===== src/rtl/spi_master15.sv =====
// SPI master for the 15-bit LOAD-framed link: LOAD pulse, N SCLK cycles MSB-first
// full duplex, a one half-period gap, then a closing LOAD pulse. All pins are registered.
module spi_master15 #(
    parameter int N   = 15,
    parameter int DIV = 25
) (
    input  logic         clk,
    input  logic         clr_n,
    input  logic         st,
    input  logic [N-1:0] TX_DAT,
    output logic [N-1:0] RX_DAT,
    output logic         busy,
    output logic         done,
    output logic         SCLK,
    output logic         MOSI,
    input  logic         MISO,
    output logic         LOAD
);
    localparam int CW = (DIV > 1) ? $clog2(DIV) : 1;
    localparam int KW = $clog2(2 * N);
    localparam logic [CW-1:0] CNT_LAST = CW'(DIV - 1);
    localparam logic [KW-1:0] K_LAST   = KW'(2 * N - 1);

    typedef enum logic [2:0] {IDLE, LOAD1, SHIFT, GAP, LOAD2} state_t;

    state_t        state_reg, state_next;
    logic [CW-1:0] cnt_reg, cnt_next;
    logic [KW-1:0] k_reg, k_next;
    logic [N-1:0]  tx_sr_reg, tx_sr_next;
    logic [N-1:0]  rx_sr_reg, rx_sr_next;
    logic [N-1:0]  rx_dat_reg, rx_dat_next;
    logic          sclk_reg, sclk_next;
    logic          load_reg, load_next;
    logic          busy_reg, busy_next;
    logic          done_reg, done_next;
    logic          tick, last_k, rise, fall;

    assign tick   = (state_reg != IDLE) && (cnt_reg == CNT_LAST);
    assign last_k = (k_reg == K_LAST);
    assign rise   = (state_reg == SHIFT) && tick && !k_reg[0];
    // The final fall leaves SHIFT without shifting, so MOSI keeps the last bit.
    assign fall   = (state_reg == SHIFT) && tick && k_reg[0] && !last_k;

    always_ff @(posedge clk or negedge clr_n) begin
        if (!clr_n) begin
            state_reg  <= IDLE;
            cnt_reg    <= '0;
            k_reg      <= '0;
            tx_sr_reg  <= '0;
            rx_sr_reg  <= '0;
            rx_dat_reg <= '0;
            sclk_reg   <= 1'b0;
            load_reg   <= 1'b0;
            busy_reg   <= 1'b0;
            done_reg   <= 1'b0;
        end else begin
            state_reg  <= state_next;
            cnt_reg    <= cnt_next;
            k_reg      <= k_next;
            tx_sr_reg  <= tx_sr_next;
            rx_sr_reg  <= rx_sr_next;
            rx_dat_reg <= rx_dat_next;
            sclk_reg   <= sclk_next;
            load_reg   <= load_next;
            busy_reg   <= busy_next;
            done_reg   <= done_next;
        end
    end

    always_comb begin
        state_next  = state_reg;
        cnt_next    = (state_reg == IDLE || tick) ? '0 : cnt_reg + 1'b1;
        k_next      = k_reg;
        tx_sr_next  = tx_sr_reg;
        rx_sr_next  = rx_sr_reg;
        rx_dat_next = rx_dat_reg;
        case (state_reg)
            IDLE: begin
                if (st) begin
                    state_next = LOAD1;
                    tx_sr_next = TX_DAT;
                end
            end
            LOAD1: begin
                k_next = '0;
                if (tick) state_next = SHIFT;
            end
            SHIFT: begin
                if (tick) begin
                    if (last_k) state_next = GAP;
                    else        k_next     = k_reg + 1'b1;
                end
            end
            GAP: begin
                if (tick) state_next = LOAD2;
            end
            LOAD2: begin
                if (tick) begin
                    state_next  = IDLE;
                    rx_dat_next = rx_sr_reg;
                end
            end
            default: state_next = IDLE;
        endcase
        if (rise) rx_sr_next = {rx_sr_reg[N-2:0], MISO};
        if (fall) tx_sr_next = {tx_sr_reg[N-2:0], 1'b0};
    end

    // Pin values are decoded from the next state so they leave the flops glitch-free.
    always_comb begin
        load_next = (state_next == LOAD1) || (state_next == LOAD2);
        sclk_next = (state_next == SHIFT) && k_next[0];
        busy_next = (state_next != IDLE);
        done_next = (state_reg == LOAD2) && tick;
    end

    assign SCLK   = sclk_reg;
    assign LOAD   = load_reg;
    assign MOSI   = tx_sr_reg[N-1];
    assign busy   = busy_reg;
    assign done   = done_reg;
    assign RX_DAT = rx_dat_reg;
endmodule


===== config.mk =====
export PLATFORM = asap7
export DESIGN_NAME = spi_master15
export DESIGN_NICKNAME = d
export VERILOG_FILES = /design/src/rtl/spi_master15.sv
export SDC_FILE = /design/constraint.sdc
export NUM_CORES = 1
export LEC_CHECK = 0
export ABC_CLOCK_PERIOD_IN_PS = 270
export BUFFER_PORTS_ARGS = -buffer_cell BUFx3_ASAP7_75t_R
export CAP_MARGIN = 5
export CORE_MARGIN = 1
export CORE_UTILIZATION = 57
export CORNER = BC
export CTS_CLUSTER_SIZE = 30
export DETAILED_ROUTE_END_ITERATION = 8
export PLACE_DENSITY = 0.77
export SLEW_MARGIN = 0
export SYNTH_ARGS = -nofsm -noshare
export SYNTH_HDL_FRONTEND = slang
export SYNTH_SLANG_ARGS = --single-unit

===== constraint.sdc =====
# times in ps, capacitances in fF
create_clock -name clk -period 270 [get_ports clk]
set_input_delay 81 -clock clk [delete_from_list [all_inputs] [get_ports clk]]
set_output_delay 81 -clock clk [all_outputs]
set_load 0.5 [all_outputs]

==> results of run 1 <==
layout by cell type (no fill, tap or decap):
master,synthesis,routed
OR2x2,5,5
AND3x1,24,24
INVx1,30,30
NOR2x1,21,21
AND4x1,2,2
AOI21x1,14,14
BUFx8,0,1
AO22x2,1,1
AND2x4,2,2
AO21x2,2,2
OR4x1,2,2
AND4x2,1,1
INVx3,0,2
NAND2x1,34,34
TIEHIx1,1,62
BUFx2,3,9
NOR2x2,1,1
OA21x2,33,33
NOR3x1,1,1
OR5x1,1,1
BUFx3,4,42
AND5x1,1,1
XOR2x2,1,1
AOI211x1,1,1
INVx2,1,1
DFFASRHQNx1,62,62
INVx4,0,1
INVx5,0,3
XNOR2x2,2,2
OR3x1,6,6
OAI21x1,2,2
NAND3x1,1,1
AND2x2,7,7
AO21x1,25,25
BUFx6f,8,1
power by group through the flow:
stage	Combinational (mW)	Clock [mW]	Sequential, mW
after detailed placement	0.329	0	0.445
after global placement	0.326	0	0.443
after global routing	0.349	0.234	0.441
final	0.332	0.220	0.436
after floorplan	0.322	0	0.425
after CTS	0.331	0.221	0.436
kinds of logic (layout without fill, tap and decap cells):
group,Yosys count,in the layout,synth area share
flops,62,62,0.5144
simple gates,109,109,0.2189
xor+xnor,3,3,0.01053
other cells,1,62,0.0009572
buf+inv,50,90,0.08137
compound gates,78,78,0.1739
cell type report:
class                      count  area share
sequential                    62      0.4429
multi-input combinational    190      0.3473
timing repair buffer          43     0.07198
tie                           62     0.05110
tap                           64     0.03516
inverter                      31     0.02582
clock buffer                  10     0.01566
clock inverter                 6     0.01016
worst max-delay path, delay by kind of cell, from the launching register on:
family	cells	cell delay (ps)
buffers and inverters	1	28
DFF	1	63
and+or+nand+nor	3	95
AOI/OAI and AO/OA	1	18
cells in the mapped netlist:
master	count
DFFASRHQNx1	62
NAND2x1	34
OA21x2	33
INVx1	30
AO21x1	25
AND3x1	24
NOR2x1	21
AOI21x1	14
BUFx6f	8
AND2x2	7
OR3x1	6
OR2x2	5
BUFx3	4
BUFx2	3
BUFx4f	3
AND2x4	2
AND4x1	2
AO21x2	2
OAI21x1	2
OR4x1	2
XNOR2x2	2
AND4x2	1
AND5x1	1
AO22x2	1
AOI211x1	1
BUFx12f	1
INVx2	1
NAND3x1	1
NOR2x2	1
NOR3x1	1
OR5x1	1
TIEHIx1	1
XOR2x2	1
layer usage:
| layer | share of wire | up-vias | GRT usage | wire [um] |
|---|---|---|---|---|
| M2 | 0.39 | 1566 | 0.1698 | 263 |
| M1 | - | 1119 | - | - |
| M3 | 0.47 | 159 | 0.1343 | 316 |
| M6 | 0 | 0 | 0 | 0 |
| M7 | 0 | - | 0 | 0 |
| M5 | 0.049 | 0 | 0.03554 | 33 |
| M4 | 0.082 | 34 | 0.02193 | 55 |
final timing paths:
path / from / to / slack [ps] / cells after the start
max reg2reg: cnt_reg[1]$_DFF_PN0_ / RX_DAT[4]$_DFFE_PN0P_ / 51 / 5
min reg2reg: rx_sr_reg[14]$_DFFE_PN0P_ / rx_sr_reg[14]$_DFFE_PN0P_ / 41 / 1
min in group asynchronous: clr_n / rx_sr_reg[3]$_DFFE_PN0P_ / 52 / 1
min: rx_sr_reg[14]$_DFFE_PN0P_ / rx_sr_reg[14]$_DFFE_PN0P_ / 41 / 1
max: cnt_reg[1]$_DFF_PN0_ / RX_DAT[4]$_DFFE_PN0P_ / 51 / 5
max in group asynchronous: clr_n / tx_sr_reg[8]$_DFFE_PN0P_ / 182 / 1
==> metrics.txt, run 1 <==
FMAX=about 4.6 GHz; CP endpoint kind=register; Netlist cell types=33; Port Buffers=38; GRT overflow=0; sequential cell area=23.50 sq um; clock tree from TritonCTS=done; die area=120.0 sq um; hold slack=41.35 ps; Num CTS Buffers=9; Clk pin slew, worst setup/hold paths=between 20 and 30 ps; first-pass GRT wire length=1.157 mm; drt pass-1 iters=3; HPWL Detailed=468.2 um; Psw=between 0.3 and 0.4 mW; P per Cell Area=between 15000 and 20000 nW/um^2; internal power of the cells=0.6271 mW; critical path launch point type=register; Synth Cell Area=45.69 sq um; area delta synth->final=16.14%; final period utilization=0.8103; switch share=0.3645; hold_buf cts=0; RSZ-0062 raised after global routing=false; initial core utilization=0.5936; VDD IR-drop max=4307 uV; chip height=10.95 um; RePlAce Congestion=0.5092; clock network power share=0.222; DR iter-0 viols=105; Syn Area/Cell=about 0.15 sq um; H-tree levels=3; Fillers=slightly above 400; Worst Path Arrival=253 ps; worst-path fanout max=13; Gate power share=0.336; Min-Delay Path Class=reg2reg; Slew Viols, Final=0; CP Class=reg2reg; Slew @ Worst Pin=144.0 ps; Final Util=0.6894; pre-CTS WS=between 50 and 60 ps; ANT cells=0; vias per cell=6.150; share of cells above drive strength 1=0.2847; DR WL/cell=roughly 1.4 um; Max stage delay on crit path=63 ps; Core Region=76.98 sq um; num rows=32; worst setup margin=approximately 51 ps; CTS max path bufs=2; Synth area leader=DFFASRHQNx1; final hold vios=0; Mapped Cells=303; setup_tns=0 ps; #FFs+latches synth=62; Antenna Nets Post-Route=0; Cell Count, Final, Fillers Out=468; clk root buf=BUFx2; post-cts sizing count=0; final setup violation count=0; drt total wl=669 um; Slowest-stage cell, CP=DFFASRHQNx1; Die Width=approximately 11 um; Placed Cells=452; top post-synthesis cells by area=DFFASRHQNx1 (51%), OA21x2 (7.4%), NAND2x1 (6.5%), AO21x1 (4.8%), AND3x1 (4.6%); vias in the first global route=2644; area of the multi-input gates=18.43 sq um; total of max-cap violations=0; total power=0.9869 mW; worst-path cell chain=AND3x1, AND2x2, AND4x2, BUFx3, OA21x2; skew final=4.276 ps; number of synthesis warnings=1; setup repair bufs after CTS=0; register area share after synthesis=0.5144; I/O pins=39; Tmin final=around 220 ps; gr usage total=0.07291; clk sinks=62; DRC=0; CP Data Required Time=304 ps; P_leak=27.19 nW; Synth top area share=0.5144; Clock Latency Late Sink=46 ps; Seq pwr share=0.441; status=finished, final reports clean; pin count of the biggest net entering global routing=63; Placed Area=51.70 sq um; Final #Nets=418; post-route cell area=53.07 sq um; Slew headroom=0.5501; vias post-DR=2878
Power figures use the tool's default switching activity.
==> inputs of run 2 (changes only) <==
- ABC_CLOCK_PERIOD_IN_PS: 270 -> 220
- clock period: 270 -> 220 ps (I/O delays scaled with it)
==> run 2 against run 1 <==
Critical path depth stayed put; core utilization grew 0.55 points; combinational power up 27%; global-route usage down 0.10 points; die area did not move.
==> metrics.txt, run 2 (synthesis results as in run 1) <==
commonest cells after routing, fill and taps aside=DFFASRHQNx1 (62), TIEHIx1 (62), BUFx3 (43), NAND2x1 (34), OA21x2 (33); GRT overflow=0; critical path launch point type=register; CP Class=reg2reg; chip height=10.95 um; DR iter-0 viols=118; P per Cell Area=23000 nW/um^2; gr usage total=0.07190; total power=1.230 mW; Hold EP=rx_sr_reg[0]$_DFFE_PN0P_; num rows=32; clock tree from TritonCTS=done; first-pass GRT wire length=between 1 and 1.5 mm; setup repair bufs after CTS=0; status=finished, final reports clean; hold_buf cts=0; Worst Path Arrival=238 ps; FMAX=4.837 GHz; drt pass-1 iters=3; die area=120.0 sq um; drt total wl=around 680 um; clk root buf=BUFx2; Clock Latency Late Sink=44 ps; Port Buffers=38; final setup violation count=0; CP Data Required Time=251 ps; H-tree levels=3; P_leak=27.73 nW; Placed Area=52.08 sq um; reg2reg end=RX_DAT[3]$_DFFE_PN0P_; vias in the first global route=around 2600; DRC=0; skew final=around 3.7 ps; RePlAce Congestion=0.5151; Die Width=~11 um; clk sinks=62; CP endpoint kind=register; Slew headroom=0.5300; VDD IR-drop max=6089 uV; Tmin final=206.8 ps; CTS max path bufs=2; final period utilization=0.9398; DR WL/cell=1.451 um; share of cells above drive strength 1=0.2882; pin count of the biggest net entering global routing=between 60 and 70; setup_tns=0 ps; Final #Nets=421; HPWL Detailed=479.6 um; vias post-DR=roughly 2900; r2r setup slk=13 ps; post-cts sizing count=0; Slew Viols, Final=0; Hold Path Origin=MISO; initial core utilization=0.5936; Slew @ Worst Pin=150.4 ps; I/O pins=39; Antenna Nets Post-Route=0; Core Region=between 70 and 80 sq um; Num CTS Buffers=9; post-route cell area=53.49 sq um; pre-CTS WS=26.85 ps; WHS Path Cells=2; Worst R2R Start=cnt_reg[2]$_DFF_PN0_; worst setup margin=~13 ps; Min-Delay Path Class=in2reg; final hold vios=0; ANT cells=0; hold slack=31.41 ps; area delta synth->final=17.07%; R2R cell count=5; total of max-cap violations=0; vias per cell=6.194; Clk pin slew, worst setup/hold paths=21 ps; RSZ-0062 raised after global routing=false; worst-path fanout max=31
[run 2: cell types whose count changed in the layout (fill, tap and decap cells not counted)]
cell / change
BUFx2: +4
INVx5: -3
BUFx12: +2
BUFx6f: +2
INVx3: -2
BUFx3: +1
BUFx8: -1
INVx4: -1
[run 2: worst max-delay path: stages (launching register included)]
cell and delay, ps:
DFFASRHQNx1 59, AND3x1 26, AND2x2 20, AND4x2 27
BUFx6f 19, OA21x2 24
[run 2: power breakdown]
group	total, mW	internal [mW]	switching [mW]
clock network	0.278	0.138	0.140
registers	0.532	0.439	0.0927
logic	0.420	0.243	0.177
[run 2: worst max-delay path by stage]
stage	startpoint	cells after the start	slack (ps)	to
2_1_floorplan	cnt_reg[3]$_DFF_PN0_	5	31	tx_sr_reg[14]$_DFFE_PN0P_
3_3_place_gp	cnt_reg[2]$_DFF_PN0_	5	29	RX_DAT[13]$_DFFE_PN0P_
3_5_place_dp	cnt_reg[3]$_DFF_PN0_	4	27	rx_sr_reg[1]$_DFFE_PN0P_
4_1_cts	cnt_reg[3]$_DFF_PN0_	4	24	rx_sr_reg[7]$_DFFE_PN0P_
5_1_grt	cnt_reg[2]$_DFF_PN0_	5	15	RX_DAT[11]$_DFFE_PN0P_
6_report	cnt_reg[2]$_DFF_PN0_	5	13	RX_DAT[3]$_DFFE_PN0P_
[run 2: metal layers]
metal | global-route usage | wire length [um] | vias up
M1 | - | - | 1124
M2 | 0.1643 | 261 | 1571
M3 | 0.1348 | 329 | 178
M4 | 0.02625 | 61 | 38
M5 | 0.03037 | 29 | 0
M6 | 0 | 0 | 0
M7 | 0 | 0 | -
[run 2: layout make-up]
| type | instances | area [sq um] |
|---|---|---|
| multi-input combinational | 190 | 18.43 |
| clock buffer | 15 | 1.414 |
| fill | 404 | 23.49 |
| sequential | 62 | 23.50 |
| tie | 62 | 2.712 |
| timing repair buffer | 46 | 4.199 |
| inverter | 31 | 1.371 |
| tap | 64 | 1.866 |
[run 2: through the flow]
stage | util | instances
floorplan | - | 364
global placement | 0.6765 | 455
detailed placement | 0.6765 | 455
CTS | 0.6949 | 470
global route | 0.6949 | 470
finish | 0.6949 | 470
